<file path="src/rtl/core_pkg.sv">
// Shared front-end definitions: RV32 opcode classes, the fetch FSM encoding and
// the instruction/PC packet passed between fetch and decode.
package core_pkg;

  localparam int unsigned XLEN = 32;
  localparam int unsigned OP_W = 7;

  localparam logic [OP_W-1:0] RTYPE    = 7'b0110011;
  localparam logic [OP_W-1:0] ITYPE    = 7'b0010011;
  localparam logic [OP_W-1:0] ITYPE_LW = 7'b0000011;
  localparam logic [OP_W-1:0] STYPE    = 7'b0100011;
  localparam logic [OP_W-1:0] BTYPE    = 7'b1100011;
  localparam logic [OP_W-1:0] UTYPE    = 7'b0110111;
  localparam logic [OP_W-1:0] JTYPE    = 7'b1101111;

  // addi x0,x0,0
  localparam logic [XLEN-1:0] NOP_INSTR = 32'h0000_0013;

  typedef enum logic [1:0] {
    IDLE = 2'd0,
    WAIT = 2'd1,
    DROP = 2'd2
  } fetch_state_e;

  typedef struct packed {
    logic [XLEN-1:0] instr;
    logic [XLEN-1:0] pc;
  } fetch_pkt_t;

endpackage

</file>
<file path="src/rtl/instr_fetch_if.sv">
// Instruction-memory request/response bus: req/gnt address phase, rvalid data phase.
interface instr_fetch_if #(
  parameter int unsigned ADDR_W = 32
) ();

  logic                        IM_req;
  logic [ADDR_W-1:0]           IM_addr;
  logic                        IM_gnt;
  logic                        IM_rvalid;
  logic [core_pkg::XLEN-1:0]   IM_rdata;

  modport master (
    output IM_req,
    output IM_addr,
    input  IM_gnt,
    input  IM_rvalid,
    input  IM_rdata
  );

  modport slave (
    input  IM_req,
    input  IM_addr,
    output IM_gnt,
    output IM_rvalid,
    output IM_rdata
  );

endinterface

</file>
<file path="src/rtl/fetch_skid_buf.sv">
// One-entry holding buffer for a fetched word that decode could not take yet.
module fetch_skid_buf
  import core_pkg::*;
(
  input  logic       clk,
  input  logic       rst,
  input  logic       push,
  input  logic       pop,
  input  logic       flush,
  input  fetch_pkt_t din,
  output fetch_pkt_t dout,
  output logic       full
);

  // Flush wins over push so a squashed word never survives a redirect.
  always_ff @(posedge clk) begin
    if (rst || flush) begin
      full <= 1'b0;
    end else if (push) begin
      full <= 1'b1;
    end else if (pop) begin
      full <= 1'b0;
    end
  end

  always_ff @(posedge clk) begin
    if (rst) begin
      dout <= '0;
    end else if (push) begin
      dout <= din;
    end
  end

endmodule

</file>
<file path="src/rtl/instr_fetch.sv">
// Instruction-fetch stage: owns the PC, keeps one memory request in flight and
// feeds decode through an output register backed by a one-entry skid buffer.
module instr_fetch #(
  parameter int unsigned       ADDR_W    = 32,
  parameter logic [ADDR_W-1:0] RESET_PC  = '0,
  parameter logic [31:0]       NOP_INSTR = 32'h0000_0013
) (
  input  logic               clk,
  input  logic               rst,
  instr_fetch_if.master      im,
  input  logic               redirect,
  input  logic [ADDR_W-1:0]  redirect_pc,
  input  logic               id_ready,
  output logic               if_valid,
  output logic [31:0]        if_instr,
  output logic [ADDR_W-1:0]  if_pc,
  output logic [6:0]         if_OP
);

  import core_pkg::*;

  fetch_state_e      state;
  fetch_state_e      state_nx;
  logic [ADDR_W-1:0] pc;
  logic [ADDR_W-1:0] req_pc;

  logic       req_c;
  logic       grant;
  logic       deliver;
  logic       xfer;
  logic       to_out;
  logic       to_skid;
  logic       skid_pop;
  logic       skid_full;
  fetch_pkt_t rsp_pkt;
  fetch_pkt_t skid_dout;
  logic       unused_redirect_lsb;

  // Next state and request; a redirect or a full skid suppresses new requests.
  always_comb begin
    state_nx = state;
    req_c    = 1'b0;
    case (state)
      IDLE: begin
        req_c = !rst && !redirect && !skid_full;
        if (req_c && im.IM_gnt) state_nx = WAIT;
      end
      WAIT: begin
        if (im.IM_rvalid)  state_nx = IDLE;
        else if (redirect) state_nx = DROP;
      end
      DROP: begin
        if (im.IM_rvalid) state_nx = IDLE;
      end
      default: state_nx = IDLE;
    endcase
  end

  assign im.IM_req  = req_c;
  assign im.IM_addr = pc;

  assign grant    = req_c && im.IM_gnt;
  assign deliver  = (state == WAIT) && im.IM_rvalid && !redirect;
  assign xfer     = if_valid && id_ready;
  assign to_out   = deliver && (!if_valid || id_ready);
  assign to_skid  = deliver && if_valid && !id_ready;
  assign skid_pop = xfer && skid_full && !redirect;
  assign rsp_pkt  = '{instr: im.IM_rdata, pc: XLEN'(req_pc)};
  assign if_OP    = if_instr[6:0];

  assign unused_redirect_lsb = ^redirect_pc[1:0];

  always_ff @(posedge clk) begin
    if (rst) state <= IDLE;
    else     state <= state_nx;
  end

  // Redirect targets are forced word-aligned; sequential fetch wraps naturally.
  always_ff @(posedge clk) begin
    if (rst) begin
      pc     <= RESET_PC;
      req_pc <= RESET_PC;
    end else if (redirect) begin
      pc <= {redirect_pc[ADDR_W-1:2], 2'b00};
    end else if (grant) begin
      req_pc <= pc;
      pc     <= pc + ADDR_W'(4);
    end
  end

  // Output register: skid drains first, then a fresh delivery, else go empty.
  always_ff @(posedge clk) begin
    if (rst) begin
      if_valid <= 1'b0;
      if_instr <= NOP_INSTR;
      if_pc    <= RESET_PC;
    end else if (redirect) begin
      if_valid <= 1'b0;
      if_instr <= NOP_INSTR;
    end else if (xfer && skid_full) begin
      if_valid <= 1'b1;
      if_instr <= skid_dout.instr;
      if_pc    <= ADDR_W'(skid_dout.pc);
    end else if (to_out) begin
      if_valid <= 1'b1;
      if_instr <= rsp_pkt.instr;
      if_pc    <= ADDR_W'(rsp_pkt.pc);
    end else if (xfer) begin
      if_valid <= 1'b0;
      if_instr <= NOP_INSTR;
    end
  end

  fetch_skid_buf u_skid (
    .clk   (clk),
    .rst   (rst),
    .push  (to_skid),
    .pop   (skid_pop),
    .flush (redirect),
    .din   (rsp_pkt),
    .dout  (skid_dout),
    .full  (skid_full)
  );

endmodule

</file>
<file path="src/flat_wrapper.sv">
// flat-port wrapper written by rule: the top's interface ports become plain ports
module instr_fetch_flat import core_pkg::*;
#(
  parameter int unsigned       ADDR_W    = 32,
  parameter logic [ADDR_W-1:0] RESET_PC  = '0,
  parameter logic [31:0]       NOP_INSTR = 32'h0000_0013
)
  (clk, rst, redirect, redirect_pc, id_ready, if_valid, if_instr, if_pc, if_OP, im_IM_req, im_IM_addr, im_IM_gnt, im_IM_rvalid, im_IM_rdata);
  instr_fetch_if #(.ADDR_W(ADDR_W)) im_i ();
  input  logic clk;
  input  logic rst;
  input  logic redirect;
  input  logic [ADDR_W-1:0] redirect_pc;
  input  logic id_ready;
  output logic if_valid;
  output logic [31:0] if_instr;
  output logic [ADDR_W-1:0] if_pc;
  output logic [6:0] if_OP;
  output wire logic [$bits(im_i.IM_req)-1:0] im_IM_req;
  output wire logic [$bits(im_i.IM_addr)-1:0] im_IM_addr;
  input wire logic [$bits(im_i.IM_gnt)-1:0] im_IM_gnt;
  input wire logic [$bits(im_i.IM_rvalid)-1:0] im_IM_rvalid;
  input wire logic [$bits(im_i.IM_rdata)-1:0] im_IM_rdata;
  assign im_IM_req = im_i.IM_req;
  assign im_IM_addr = im_i.IM_addr;
  assign im_i.IM_gnt = im_IM_gnt;
  assign im_i.IM_rvalid = im_IM_rvalid;
  assign im_i.IM_rdata = im_IM_rdata;
  instr_fetch #(.ADDR_W(ADDR_W), .RESET_PC(RESET_PC), .NOP_INSTR(NOP_INSTR)) u_core (.clk(clk), .rst(rst), .im(im_i), .redirect(redirect), .redirect_pc(redirect_pc), .id_ready(id_ready), .if_valid(if_valid), .if_instr(if_instr), .if_pc(if_pc), .if_OP(if_OP));
endmodule
</file>
<file path="config.mk">
export PLATFORM = asap7
export DESIGN_NAME = instr_fetch_flat
export DESIGN_NICKNAME = d
export VERILOG_FILES = /design/src/rtl/core_pkg.sv /design/src/rtl/instr_fetch_if.sv /design/src/rtl/fetch_skid_buf.sv /design/src/rtl/instr_fetch.sv /design/src/flat_wrapper.sv
export SDC_FILE = /design/constraint.sdc
export NUM_CORES = 1
export LEC_CHECK = 0
export BUFFER_PORTS_ARGS = -buffer_cell BUFx2_ASAP7_75t_R
export CORE_MARGIN = 1
export CORE_UTILIZATION = 40
export CORNER = WC
export CTS_BUF_LIST = BUFx4_ASAP7_75t_R BUFx8_ASAP7_75t_R
export CTS_CLUSTER_DIAMETER = 20
export DETAILED_ROUTE_END_ITERATION = 6
export GPL_TIMING_DRIVEN = 0
export PLACE_DENSITY = 0.66
export SLEW_MARGIN = 10
export SYNTH_ARGS = -nofsm -noshare
export SYNTH_HDL_FRONTEND = slang
export SYNTH_SLANG_ARGS = --single-unit
export TNS_END_PERCENT = 20
</file>
<file path="constraint.sdc">
# times in ps, capacitances in fF
create_clock -name clk -period 948 [get_ports clk]
set_input_delay 189.6 -clock clk [delete_from_list [all_inputs] [get_ports clk]]
set_output_delay 189.6 -clock clk [all_outputs]
set_load 5 [all_outputs]
</file>
Yosys cells after proc, flatten, opt, wreduce, memory -nomap -nowiden. Index checks and enable logic that the tools add are counted.

Register bits: 196. Output and inout bits: 105. Logic and storage cells: 63.

Add/subtract/negate cells: 1. Eq/ne operators: 5. Mux-type cells: 18. Bitwise logic cells: 1. Reduce and logical (&&, ||, !) cells: 28.

Operators by type and width (number): 32-bit 2-to-1 mux (7); 32-bit by 3-bit adder with 32-bit output (second input constant) (1); 1-bit logical AND (12); 2-bit 2-to-1 mux (4); 1-bit 2-to-1 mux (6); 2-bit case mux with 3 select lines (1); 2-bit nonzero test (3); 1-bit logical NOT (5); 2-bit AND reduction (2); 3-bit != test (second input constant) (1); 3-bit AND reduction (1); 3-bit nonzero test (1); 2-bit by 1-bit == test with 1-bit output (second input constant) (1); 2-bit == test (second input constant) (1); 2-bit logical NOT (1); 1-bit logical OR (2); 2-bit by 1-bit != test with 1-bit output (second input constant) (1); 2-bit != test (second input constant) (1); 2-bit OR reduction (1); 1-bit NOT (1).

Depth between registers and ports, before layout.
Word-level depth: 7. Gate-level depth with buffers: 8.

Hierarchy. From an unflattened synthesis, not the netlist that was laid out.

Cells, all modules: 1180. Area total of the unflattened synthesis: 144.546 sq um.

By module, submodules not included: instr_fetch (instances 1, cells an instance 834, area each 100.602 sq um, sequential area each 37.033 sq um); fetch_skid_buf (instances 1, cells an instance 346, area each 43.944 sq um, sequential area each 18.954 sq um).

Worst setup path before layout. Ideal clock, no wire load.

Path type: input to register. Start point: in rst. End point: reg u_core.pc[16], in the netlist u_core.im.IM_addr[16]. Arrival time: 506.9 ps. Setup slack: 412.8 ps. Stages: 8. Buffers on the path: 3. Cell sequence: BUFx3 -> NOR2x2 -> AND5x1 -> BUFx3 -> BUFx2 -> OAI21x1 -> AOI21x1 -> OA21x2.

Longest elaborated chain between the ends: 6.

RTL lines: from (decl) (line flat_wrapper.sv:11) `input logic rst;`; 1-bit logical NOT (line instr_fetch.sv:45) `req_c = !rst && !redirect && !skid_full;`; 1-bit logical AND (2 in series) (line instr_fetch.sv:45); 1-bit 2-to-1 mux (line instr_fetch.sv:43) `case (state)`; 1-bit logical AND (line instr_fetch.sv:62) `assign grant = req_c && im.IM_gnt;`; 2-bit nonzero test (no line); to (signal assigned) (line instr_fetch.sv:84) `pc <= {redirect_pc[ADDR_W-1:2], 2'b00};`; to (signal assigned) (line instr_fetch.sv:87) `pc <= pc + ADDR_W'(4);`; to (decl) (line instr_fetch.sv:24) `logic [ADDR_W-1:0] pc;`.

Several ways; a longest one is shown, not always the timed one. A chain may end at the register's enable or synchronous reset.

Final worst setup path.
Start point: in rst. End point: out im_IM_req.

Longest elaborated chain between the ends: 4.

RTL lines: 1-bit logical NOT (line instr_fetch.sv:45); 1-bit logical AND (2 in series) (line instr_fetch.sv:45); 1-bit 2-to-1 mux (line instr_fetch.sv:43); to (decl) (line flat_wrapper.sv:19) `output wire logic [$bits(im_i.IM_req)-1:0] im_IM_req;`.

Every way passes these cells.

==> results.sh <==
export IMPL_wl_um=3350
export IMPL_fin_cells=1485
export IMPL_reg2reg_slack_ps=463
export IMPL_cts_tree="built"
export IMPL_syn_inst=1147
export IMPL_htreeDepth=4
export IMPL_portBuffers=168
export IMPL_antenna_left=0
export IMPL_grt_pass1_wl_um=5110
export IMPL_syn_area_um2=138
export IMPL_status="finished clean"
export IMPL_post_drt_wl_per_cell_um=2.25
export IMPL_n_antenna_cell=0
export IMPL_final_util=0.467
export IMPL_setup_violations_final=0
export IMPL_period_share=0.648
export IMPL_avgViaCountPerCell=7.18
export IMPL_via_count=10700
export IMPL_worstSetupPathType="input pin to output port"
export IMPL_critPathRequiredTime_ps=758
export IMPL_ios=175
export IMPL_ys_seq_area_frac=0.398
export IMPL_hp_class="flop to flop"
export IMPL_clock_root_buffer="BUFx4"
export IMPL_cts_hold_buffers=0
export IMPL_cts_sinks=188
export IMPL_max_freq_mhz=1630
export IMPL_dp_cells=1454
export IMPL_power_leakage_nw=2330
export IMPL_die_w_um=20.6
export IMPL_ys_warn_count=1
export IMPL_reg2reg_depth=7
export IMPL_cp_arrival_ps=425
export IMPL_cts_setup_buffers=0
export IMPL_final_cell_area_um2=159
export IMPL_drt_first_pass_iters=4
export IMPL_placed_area_um2=154
export IMPL_holdWs_ps=99.7
export IMPL_core_rowCount=68
export IMPL_end_kind="output port"
export IMPL_wirelength_m2_um=1380
export IMPL_wl_m4_um=307
export IMPL_route_detailed_drc=0
export IMPL_grt_usage=0.0943
export IMPL_dpl_hpwl_um=2560
export IMPL_ys_types=33
export IMPL_place_ws_ps=323
export IMPL_clk_pin_slew_ps=31
export IMPL_crit_path_start_kind="input pin"
export IMPL_gp_congestion=0.574
export IMPL_tightest_slew_ps=111
export IMPL_wl_m3_um=1540
export IMPL_fin_skew_ps=9.08
export IMPL_setup_tns_final_ps=0
export IMPL_rsz0062_at_grt="no"
export IMPL_fin_nets=1407
export IMPL_power_total_mw=0.362
export IMPL_hold_violations=0
export IMPL_grt_max_degree=17
export IMPL_dieArea_um2=423
export IMPL_grt_overflow=0
export IMPL_ir_worst_vdd_mv=1.04
export IMPL_die_h_um=20.6
export IMPL_area_growth_pct=15.4
export IMPL_hold_path_cell_count=1
export IMPL_initialDrtViolationCount=269
export IMPL_worst_slack_ps=333
export IMPL_powerDensity_nw_per_um2=2280
export IMPL_ctsResizeCount=0
export IMPL_synth_seq_cells=188
export IMPL_syn_area_per_cell_um2=0.120
export IMPL_clockBufferDepth=2
export IMPL_nFillCells=1860
export IMPL_relSlewSlack=0.654
export IMPL_fp_coreArea_um2=340
export IMPL_numCtsBuffers=17
export IMPL_path_max_fanout=10
export IMPL_drive_above_1_share=0.466
export IMPL_clkLatencyLatePin_ps=120
export IMPL_first_global_vias=9534
export IMPL_initial_utilization=0.405
export IMPL_final_min_clock_period_ps=615
export IMPL_slew_viol_final=0
export IMPL_maxCapViolations=0
[cell usage after synthesis]
cell / count / area [µm²]
DFFHQNx1: 188 / 54.8
BUFx2: 173 / 12.6
INVx1: 167 / 7.30
OA211x2: 121 / 14.1
NAND2x1: 100 / 8.75
OA21x2: 88 / 8.98
NOR2x1: 73 / 6.39
AO21x1: 50 / 4.37
AO32x1: 44 / 5.13
OR4x1: 21 / 2.14
OR3x1: 18 / 1.57
AOI21x1: 16 / 1.87
OR2x2: 15 / 1.31
BUFx3: 13 / 1.14
AND2x2: 10 / 0.875
AND3x1: 9 / 0.787
OAI21x1: 7 / 0.816
OR5x1: 6 / 0.700
AO22x1: 5 / 0.656
BUFx6f: 5 / 0.729
XNOR2x1: 4 / 0.700
AOI22x1: 3 / 0.437
AND4x1: 1 / 0.102
AND4x2: 1 / 0.117
AND5x1: 1 / 0.117
AO221x1: 1 / 0.146
AOI211x1: 1 / 0.175
BUFx12f: 1 / 0.262
NOR2x2: 1 / 0.146
NOR3x1: 1 / 0.160
OAI22x1: 1 / 0.146
TIELOx1: 1 / 0.0437
XNOR2x2: 1 / 0.160
[state kept, by name, summed over array words and instances, names as in the netlist]
signal              cells
u_core.if_instr        32
u_core.if_pc           30
u_core.if_valid         1
u_core.im.IM_addr      30
u_core.req_pc          30
u_core.state            2
u_core.u_skid.dout     62
u_core.u_skid.full      1
[area by class of cell]
class                   instances  area, µm²  area share
clock buffers                  20       3.35      0.0211
clock inverters                11       1.46     0.00917
flip-flops and latches        188       54.8       0.345
multi-input cells             599       60.9       0.383
tie cells                       4      0.175     0.00110
repair buffers                168       12.2      0.0771
well taps                     136       3.97      0.0250
plain buffers                 192       14.7      0.0927
inverters                     167       7.30      0.0460
[worst paths after layout]
path / end / start
hold reg to reg: u_core.req_pc[25] / u_core.req_pc[25]
setup / recovery: im_IM_req / rst
setup reg to reg: u_core.u_skid.dout[4] / u_core.state[0]
hold / removal: u_core.req_pc[25] / u_core.req_pc[25]
[power by group]
group          switching [mW]  total (mW)  internal [mW]
sequential            0.00355       0.193          0.189
clock                  0.0691       0.128         0.0585
combinational          0.0223      0.0410         0.0170
[cell families after synthesis]
logic type,Yosys count,synth area share
compound gates,337,0.267
xor+xnor,5,0.00624
buf+inv,359,0.160
flops,188,0.398
other cells,1,0.000317
simple gates,257,0.168
[cells in the final DEF (no fill, tap or decap), types with 3 or more instances in the layout]
cell type  netlist  routed
BUFx3           13      13
DFFHQNx1       188     188
OR3x1           18      18
AOI21x1         16      16
AO21x1          50      50
AND2x2          10      10
BUFx8            0      18
AOI22x1          3       3
OA21x2          88      88
OR5x1            6       6
NAND2x1        100     100
OA211x2        121     121
INVx1          167     167
AND3x1           9       9
XNOR2x1          4       4
BUFx2          173     341
OR2x2           15      15
BUFx6f           5       5
INVx4            0       4
TIELOx1          1       4
NOR2x1          73      73
AO22x1           5       5
AO32x1          44      44
OAI21x1          7       7
OR4x1           21      21
[critical path: stages]
cell	delay, ps
BUFx2	25
BUFx3	46
NOR2x2	48
AND4x1	64
BUFx2	51
[per-layer routing]
layer | GRT usage | part of all wire | up-vias
M1 | - | - | 4114
M2 | 0.226 | 0.41 | 5736
M3 | 0.181 | 0.46 | 685
M4 | 0.0285 | 0.092 | 129
M5 | 0.0253 | 0.033 | 0
M6 | 0 | 0 | 0
M7 | 0 | 0 | -
(Power assumes the default switching activity.)
